<file path="src/rtl/tdr_readout.sv">
// Readout controller for a thermometer time-domain register built from tdr_latch cells.
// Arms the latch bank, waits for the edge to settle, then converts the synchronized taps to a count.
module tdr_readout #(
    parameter int N_TAPS         = 16,
    parameter int SYNC_STAGES    = 2,
    parameter int SETTLE_CYCLES  = 4,
    parameter int TIMEOUT_CYCLES = 255
) (
    input  logic                         clk,
    input  logic                         rstb,
    input  logic                         start,
    input  logic [N_TAPS-1:0]            carry_in,
    output logic                         latch_rstb,
    output logic                         busy,
    output logic                         out_valid,
    input  logic                         out_ready,
    output logic [$clog2(N_TAPS+1)-1:0]  out_code,
    output logic                         out_bubble,
    output logic                         out_timeout
);

    localparam int CODE_W  = $clog2(N_TAPS + 1);
    localparam int CNT_MAX = (TIMEOUT_CYCLES > SETTLE_CYCLES) ? TIMEOUT_CYCLES : SETTLE_CYCLES;
    localparam int CNT_W   = $clog2(CNT_MAX + 1);

    typedef enum logic [2:0] {
        IDLE,
        ARMED,
        SETTLE,
        CAPTURE,
        HOLD
    } state_t;

    state_t              state, state_next;
    logic [CNT_W-1:0]    cnt, cnt_next;
    logic                timeout_flag, timeout_flag_next;
    logic                latch_next, busy_next, valid_next;
    logic [CODE_W-1:0]   code_next;
    logic                bubble_next, out_timeout_next;
    logic [N_TAPS-1:0]   sync_q [SYNC_STAGES];
    logic [N_TAPS-1:0]   carry_sync;
    logic [CODE_W-1:0]   therm_code;
    logic                therm_bubble;

    // Independent per-bit synchronizer chains; skew between bits shows up as a bubble.
    always_ff @(posedge clk or negedge rstb) begin
        if (!rstb) begin
            for (int i = 0; i < SYNC_STAGES; i++) begin
                sync_q[i] <= '0;
            end
        end else begin
            sync_q[0] <= carry_in;
            for (int i = 1; i < SYNC_STAGES; i++) begin
                sync_q[i] <= sync_q[i-1];
            end
        end
    end

    assign carry_sync = sync_q[SYNC_STAGES-1];

    always_comb begin
        therm_code = CODE_W'(N_TAPS);
        for (int i = N_TAPS - 1; i >= 0; i--) begin
            if (!carry_sync[i]) begin
                therm_code = CODE_W'(i);
            end
        end
        therm_bubble = 1'b0;
        for (int i = 0; i < N_TAPS; i++) begin
            if ((i > int'(therm_code)) && carry_sync[i]) begin
                therm_bubble = 1'b1;
            end
        end
    end

    always_comb begin
        state_next        = state;
        cnt_next          = cnt;
        timeout_flag_next = timeout_flag;
        valid_next        = out_valid;
        code_next         = out_code;
        bubble_next       = out_bubble;
        out_timeout_next  = out_timeout;
        case (state)
            IDLE: begin
                if (start) begin
                    state_next        = ARMED;
                    cnt_next          = '0;
                    timeout_flag_next = 1'b0;
                end
            end
            ARMED: begin
                // An event on the same cycle as the timeout takes priority.
                if ((cnt >= CNT_W'(SYNC_STAGES)) && carry_sync[0]) begin
                    state_next = SETTLE;
                    cnt_next   = '0;
                end else if (cnt == CNT_W'(TIMEOUT_CYCLES - 1)) begin
                    state_next        = CAPTURE;
                    timeout_flag_next = 1'b1;
                end else begin
                    cnt_next = cnt + 1'b1;
                end
            end
            SETTLE: begin
                if (cnt == CNT_W'(SETTLE_CYCLES - 1)) begin
                    state_next = CAPTURE;
                end else begin
                    cnt_next = cnt + 1'b1;
                end
            end
            CAPTURE: begin
                code_next        = therm_code;
                bubble_next      = therm_bubble;
                out_timeout_next = timeout_flag;
                valid_next       = 1'b1;
                state_next       = HOLD;
            end
            HOLD: begin
                if (out_valid && out_ready) begin
                    valid_next = 1'b0;
                    state_next = IDLE;
                end
            end
            default: begin
                state_next = IDLE;
            end
        endcase
        latch_next = (state_next == ARMED) || (state_next == SETTLE) || (state_next == CAPTURE);
        busy_next  = (state_next != IDLE);
    end

    always_ff @(posedge clk or negedge rstb) begin
        if (!rstb) begin
            state        <= IDLE;
            cnt          <= '0;
            timeout_flag <= 1'b0;
            latch_rstb   <= 1'b0;
            busy         <= 1'b0;
            out_valid    <= 1'b0;
            out_code     <= '0;
            out_bubble   <= 1'b0;
            out_timeout  <= 1'b0;
        end else begin
            state        <= state_next;
            cnt          <= cnt_next;
            timeout_flag <= timeout_flag_next;
            latch_rstb   <= latch_next;
            busy         <= busy_next;
            out_valid    <= valid_next;
            out_code     <= code_next;
            out_bubble   <= bubble_next;
            out_timeout  <= out_timeout_next;
        end
    end

endmodule

</file>
<file path="config.mk">
export PLATFORM = asap7
export DESIGN_NAME = tdr_readout
export DESIGN_NICKNAME = d
export VERILOG_FILES = /design/src/rtl/tdr_readout.sv
export SDC_FILE = /design/constraint.sdc
export NUM_CORES = 1
export LEC_CHECK = 0
export ABC_AREA = 0
export BUFFER_PORTS_ARGS = -buffer_cell BUFx2_ASAP7_75t_R
export CORE_MARGIN = 1.2
export CORE_UTILIZATION = 55
export CORNER = BC
export CTS_CLUSTER_DIAMETER = 40
export DETAILED_ROUTE_END_ITERATION = 8
export GPL_TIMING_DRIVEN = 1
export PLACE_DENSITY = 0.75
export SLEW_MARGIN = 20
export SYNTH_ARGS = -nofsm -noshare
export SYNTH_HDL_FRONTEND = slang
export SYNTH_SLANG_ARGS = --single-unit
</file>
<file path="constraint.sdc">
# times in ps, capacitances in fF
create_clock -name clk -period 245 [get_ports clk]
set_input_delay 36.75 -clock clk [delete_from_list [all_inputs] [get_ports clk]]
set_output_delay 36.75 -clock clk [all_outputs]
set_load 1 [all_outputs]
</file>
==> reports/metrics.yaml, run 1 <==
synthArstFlopShare_pct: 100
final_layout_size_suffix_gt1_share_pct: 31.5
initial_utilization_pct: 58.7
status: "finished clean"
whs_ps: 9.61
path_cells: "AND4x1, INVx1, AO221x2, OR3x1, OAI21x1, AND3x2"
dp_hpwl_um: 387
required_ps: 277
arrival_ps: 264
ys_top_cells_by_area: "DFFASRHQNx1, INVx1, AO21x1, NOR2x1, NAND2x1"
rsz0062_at_grt: "no"
max_freq_ghz: 4.30
crit_slowest_cell: "DFFASRHQNx1"
synth-seq-cells: 54
slew_headroom_pct: 45.5
cts_num_sinks: 54
antennaDiodeCount: 0
grt_max_degree: 55
syn_to_final_growth_pct: 26.5
first_global_vias: 2176
grt_pass1_wl_um: 947
core_um2: 59.6
cts_buffers: 5
final_nets: 356
synthesis.area_um2: 35.0
period_needed_ps: 233
route.detailed.wl_per_inst_um: 1.42
boundaryPins: 30
clkTransAtPathRegs_ps: 40
r2r_start: "state[2]$_DFF_PN0_"
ys_seq_area_share_pct: 58.5
gp_congestion: 0.562
htree_levels: 2
path_class: "reg2reg"
grt_overflow: 0
maxSlewViolCount: 0
postPlaceCellArea_um2: 40.8
yosys.area.top_type_share_pct: 58.5
die_y_um: 10.4
finClkSkew_ps: 5.11
synth_largest_area_cell: "DFFASRHQNx1"
cts_setup_buffers: 0
track_usage_pct: 6.59
crit_start: "state[2]$_DFF_PN0_"
vias_per_cell: 5.87
hold_viol_final: 0
synthTopCellsByCount: "DFFASRHQNx1, INVx1, AO21x1"
drv_cap: 0
power_density_nw_per_um2: 21300
drc_errors: 0
synth-main-ff-cell: "DFFASRHQNx1"
cp-end-kind: "flip-flop"
clkLatencyLatePin_ps: 45
hold_buffers: 32
start_kind: "flip-flop"
p_leak_nw: 19.1
synth_area_per_cell_um2: 0.162
ir_worst_vdd_uv: 5040
fp.dieArea_um2: 108
cts_root_buf: "BUFx2"
placementRows: 28
synth.most_common_cell: "DFFASRHQNx1"
drt_first_pass_iters: 3
yosysWarnings: 1
min_period_over_period_pct: 94.9
io_buffers: 29
fin_area_um2: 44.2
syn_inst: 216
clock_path_buffers: 2
drt_wl_total_um: 559
drtIter0Drc: 83
setup_tns_ps: 0
hp-start: "carry_in[13]"
final_util_pct: 74.2
max_stage_delay_ps: 66
cts_tree: "built"
dieWidth_um: 10.4
vias: 2307
synth_cell_type_count: 34
holdCritPathClass: "in2reg"
worstMarginPinSlew_ps: 174
worstPathMaxFanout: 9
setup_viol: 0
antenna_left: 0
cts.repair.resized: 0
-- metrics by stage --
stage                     worst slack (ps)  power [mW]  instances
after floorplan                       35.9       0.708        269
after global placement                26.4       0.771        353
after detailed placement              22.6       0.778        353
after CTS                             15.3       0.945        393
after global routing                  8.88       0.978        393
final                                 12.4       0.943        393
-- cells by family (layout without fill, tap and decap cells) --
| logic type | after synthesis | in the layout | share of synthesized area [%] |
|---|---|---|---|
| other cells | 1 | 54 | 0.125 |
| xor+xnor | 1 | 1 | 0.459 |
| flops | 54 | 54 | 58.5 |
| buf+inv | 47 | 115 | 6.80 |
| simple gates | 64 | 64 | 18.1 |
| compound gates | 49 | 49 | 15.9 |
-- area by class of cell --
cell class	instances	area, µm²
clock buffer	5	0.365
clock inverter	3	0.744
fill	313	15.4
inverter	43	1.88
multi-input combinational	114	12.1
sequential	54	20.5
tap	56	1.63
tie	54	2.36
timing repair buffer	64	4.71
-- critical path: cells and delay by family, from the launching register on --
kind                   cells  cell delay (ps)
AO/OA/AOI/OAI              2               45
buffers and inverters      1               10
AND/OR/NAND/NOR            3               94
flip-flops                 1               66
-- final timing paths --
kind | end | slack (ps) | depth (start not counted)
worst max register to register | cnt[7]$_DFFE_PN0P_ | 12 | 6
worst min-delay path | sync_q[29]$_DFF_PN0_ | 10 | 3
worst max-delay path | cnt[7]$_DFFE_PN0P_ | 12 | 6
min in group asynchronous | sync_q[28]$_DFF_PN0_ | 15 | 1
max in group asynchronous | out_code[1]$_DFFE_PN0P_ | 188 | 1
worst min register to register | carry_sync[9]$_DFF_PN0_ | 29 | 1
-- power breakdown --
part | total (mW) | internal [mW] | leakage [nW] | switching, mW
registers | 0.396 | 0.342 | 6.20 | 0.0538
clock network | 0.162 | 0.0418 | 0.487 | 0.120
logic | 0.386 | 0.208 | 12.4 | 0.178
-- layer usage --
metal  up-vias  track usage [%]  routed length, µm
M1         910                -                  -
M2        1260             14.1                211
M3         123             13.5                283
M4          14             2.44                 50
M5           0             2.03                 14
M6           0                0                  0
M7           -                0                  0
-- flip-flops by register name, indices dropped and copies added, names as in the netlist --
signal	count
busy	1
out_code	5
carry_sync	16
out_timeout	1
latch_rstb	1
sync_q	16
timeout_flag	1
state	3
out_bubble	1
out_valid	1
cnt	8
-- cell usage in the layout (no fill, tap or decap), drive strengths merged, types with 4 or more instances in the layout --
master and count:
OA21 5, OR4 7, NOR2 10, BUF 69, AND4 6, AO21 16, TIEHI 54, AND3 9
OA211 5, AOI21 5, OAI21 6, OR2 7, AO32 4, INV 44, OR3 9, NAND2 8
AND2 4, DFFASRHQN 54
Note: power is estimated with default switching activity, not from simulation.
==> run 2, diff against run 1 <==
Clock period 245 ps to 275 ps, I/O delays scaled along.
==> run 2 against run 1 <==
  * Register-to-register slack better by 25 ps
  * Final cell count fell by 2.3%
  * Fmax decreased by 2.2%
  * Die area unchanged
  * First-iteration DRC count fell by 43%
  * Sequential share of layout area up 0.98 points
  * Non-clock buffer count decreased by 9
  * Combinational power fell by 16%
  * Worst setup slack improved by 25 ps
  * Critical path depth stayed put
  * Routed wire length fell by 9.1%
  * Largest cell class unchanged
==> reports/metrics.yaml, run 2 (synthesis gave the netlist of run 1 again) <==
cp_top_family: "simple AND/OR/NAND/NOR gates"  # unchanged
io_buffers: 29  # unchanged
path_buf_inv: 0  # was 1
path_class: "reg2reg"  # unchanged
hp-start: "carry_in[1]"  # was carry_in[13]
core_um2: 59.6  # unchanged
fillers: 312  # was 313
mostFrequentLayoutCells: "BUFx2, DFFASRHQNx1, TIEHIx1"  # unchanged
ir_worst_vdd_uv: 5720  # was 5040 µV
wl_m3_um: 249  # was 283 µm
r2r_cells: 6  # unchanged
drt_first_pass_iters: 3  # unchanged
vias_per_cell: 5.80  # was 5.87
period_needed_ps: 238  # was 233 ps
crit_slowest_cell: "DFFASRHQNx1"  # unchanged
drtIter0Drc: 47  # was 83
die_y_um: 10.4  # unchanged
cts_setup_buffers: 0  # unchanged
maxUsedRoutingLayer: "M5"  # unchanged
switchingPower_mw: 0.305  # was 0.352 mW
cts_buffers: 5  # unchanged
worstPathMaxFanout: 9  # unchanged
vias: 2227  # was 2307
start_kind: "flip-flop"  # unchanged
grt_overflow: 0  # unchanged
route.m4.wl_um: 45  # was 50 µm
cts_root_buf: "BUFx2"  # unchanged
p_leak_nw: 18.5  # was 19.1 nW
status: "finished clean"  # unchanged
slew_headroom_pct: 48.0  # was 45.5%
grt_max_degree: 55  # unchanged
multi_input_area_um2: 12.1  # unchanged
boundaryPins: 30  # unchanged
crit_path_end: "cnt[7]$_DFFE_PN0P_"  # unchanged
arrival_ps: 273  # was 264 ps
hold_viol_final: 0  # unchanged
htree_levels: 2  # unchanged
setup_tns_ps: 0  # unchanged
r2r_end: "cnt[7]$_DFFE_PN0P_"  # unchanged
drv_cap: 0  # unchanged
route.detailed.wl_per_inst_um: 1.32  # was 1.42 µm
grt_pass1_wl_um: 849  # was 947 µm
finClkSkew_ps: 5.34  # was 5.11 ps
track_usage_pct: 5.83  # was 6.59%
worstMarginPinSlew_ps: 166  # was 174 ps
pwr-share-comb_pct: 39.3  # was 40.9%
placed_cells: 350  # was 353
pwr-share-seq_pct: 43.7  # was 42.0%
switching_share_pct: 37.1  # was 37.3%
placementRows: 28  # unchanged
r2r_slack_ps: 37  # was 12 ps
cts_num_sinks: 54  # unchanged
clkLatencyLatePin_ps: 44  # was 45 ps
pre_cts_ws_ps: 43.6  # was 22.6 ps
antenna_left: 0  # unchanged
finalWorstSetupSlack_ps: 37.2  # was 12.4 ps
clkTransAtPathRegs_ps: 38  # was 40 ps
holdCritPathClass: "in2reg"  # unchanged
dieWidth_um: 10.4  # unchanged
min_period_over_period_pct: 86.5  # was 94.9%
path_cells: "AND4x1, AO21x2, AND5x2, OR3x1, OR3x1, AND3x2"  # was AND4x1, INVx1, AO221x2, OR3x1, OAI21x1, AND3x2
dp_hpwl_um: 360  # was 387 µm
gp_congestion: 0.548  # was 0.562
setup_viol: 0  # unchanged
fp.dieArea_um2: 108  # unchanged
clkPwrFrac_pct: 17.1  # was 17.2%
final_nets: 347  # was 356
required_ps: 310  # was 277 ps
rsz0062_at_grt: "no"  # unchanged
fin_cells: 384  # was 393
crit_start: "cnt[4]$_DFFE_PN0P_"  # was state[2]$_DFF_PN0_
crit_cells: 6  # unchanged
initial_utilization_pct: 58.7  # unchanged
p_int_mw: 0.518  # was 0.591 mW
final_layout_size_suffix_gt1_share_pct: 29.6  # was 31.5%
power_mw: 0.824  # was 0.943 mW
cp-end-kind: "flip-flop"  # unchanged
antennaDiodeCount: 0  # unchanged
drt_wl_total_um: 508  # was 559 µm
cts_tree: "built"  # unchanged
r2r_start: "cnt[4]$_DFFE_PN0P_"  # was state[2]$_DFF_PN0_
max_freq_ghz: 4.21  # was 4.30 GHz
layout_commonest_cell: "BUFx2"  # unchanged
power_density_nw_per_um2: 19000  # was 21300 nW/µm²
syn_to_final_growth_pct: 23.9  # was 26.5%
final-seq-area_um2: 20.5  # unchanged
clock_path_buffers: 2  # unchanged
max_stage_delay_ps: 69  # was 66 ps
maxSlewViolCount: 0  # unchanged
first_global_vias: 1983  # was 2176
crit_top_cell: "OR3x1"
drc_errors: 0  # unchanged
wl_m2_um: 201  # was 211 µm
==> run 2: cell types whose count changed in the layout (fill, tap and decap cells not counted), sizes merged <==
cell / delta
CKINVDC: -1
INV: +1
BUF: -9
==> run 2: cell type report <==
type | instances | share of cell area, %
Timing Repair Buffer | 55 | 9.26
Tie cell | 54 | 5.45
Clock inverter | 3 | 1.21
Multi-Input combinational cell | 114 | 27.9
Inverter | 43 | 4.34
Clock buffer | 5 | 0.841
Sequential cell | 54 | 47.3
Tap cell | 56 | 3.77
==> run 2: how the worst min path moves through the flow <==
stage	slack, ps	end	cells past startpoint
floorplan	24	busy$_DFF_PN0_	0
global placement	31	carry_sync[13]$_DFF_PN0_	1
detailed placement	31	carry_sync[9]$_DFF_PN0_	1
CTS	2	sync_q[28]$_DFF_PN0_	2
global route	0.2	sync_q[17]$_DFF_PN0_	2
finish	4	sync_q[17]$_DFF_PN0_	2
==> run 2: timing repair <==
| item | CTS | global route |
|---|---|---|
| hold buffers | 16 | 10 |
| endpoints found under the hold margin | 16 | 10 |
| resized for setup | 0 | 0 |
==> run 2: through the flow <==
step / util (%) / hold WS [ps] / cell area, µm²
floorplan: - / 24.3 / 37.3
global placement: 68.0 / 30.9 / 40.5
detailed placement: 68.0 / 31.1 / 40.5
finish: 72.7 / 3.98 / 43.3
global route: 72.7 / 0.154 / 43.3
CTS: 71.5 / 2.48 / 42.6
==> run 2: power by group through the flow <==
stage	Sequential [mW]	Combinational (mW)	Clock, mW
6_report	0.360	0.323	0.140
5_1_grt	0.364	0.338	0.152
4_1_cts	0.360	0.321	0.143
3_5_place_dp	0.367	0.315	0
3_3_place_gp	0.367	0.311	0
2_1_floorplan	0.350	0.280	0
==> run 2: worst reg2reg max path: cells and delay by family, from the launching register on <==
kind / cells / stage delay, ps
DFF: 1 / 69
and+or+nand+nor: 5 / 139
AOI/OAI and AO/OA: 1 / 21
==> run 2: metal layers <==
| metal | track usage (%) | vias up |
|---|---|---|
| M1 | - | 892 |
| M2 | 13.6 | 1215 |
| M4 | 2.51 | 12 |
| M7 | 0 | - |
| M3 | 11.0 | 108 |
| M6 | 0 | 0 |
| M5 | 1.46 | 0 |
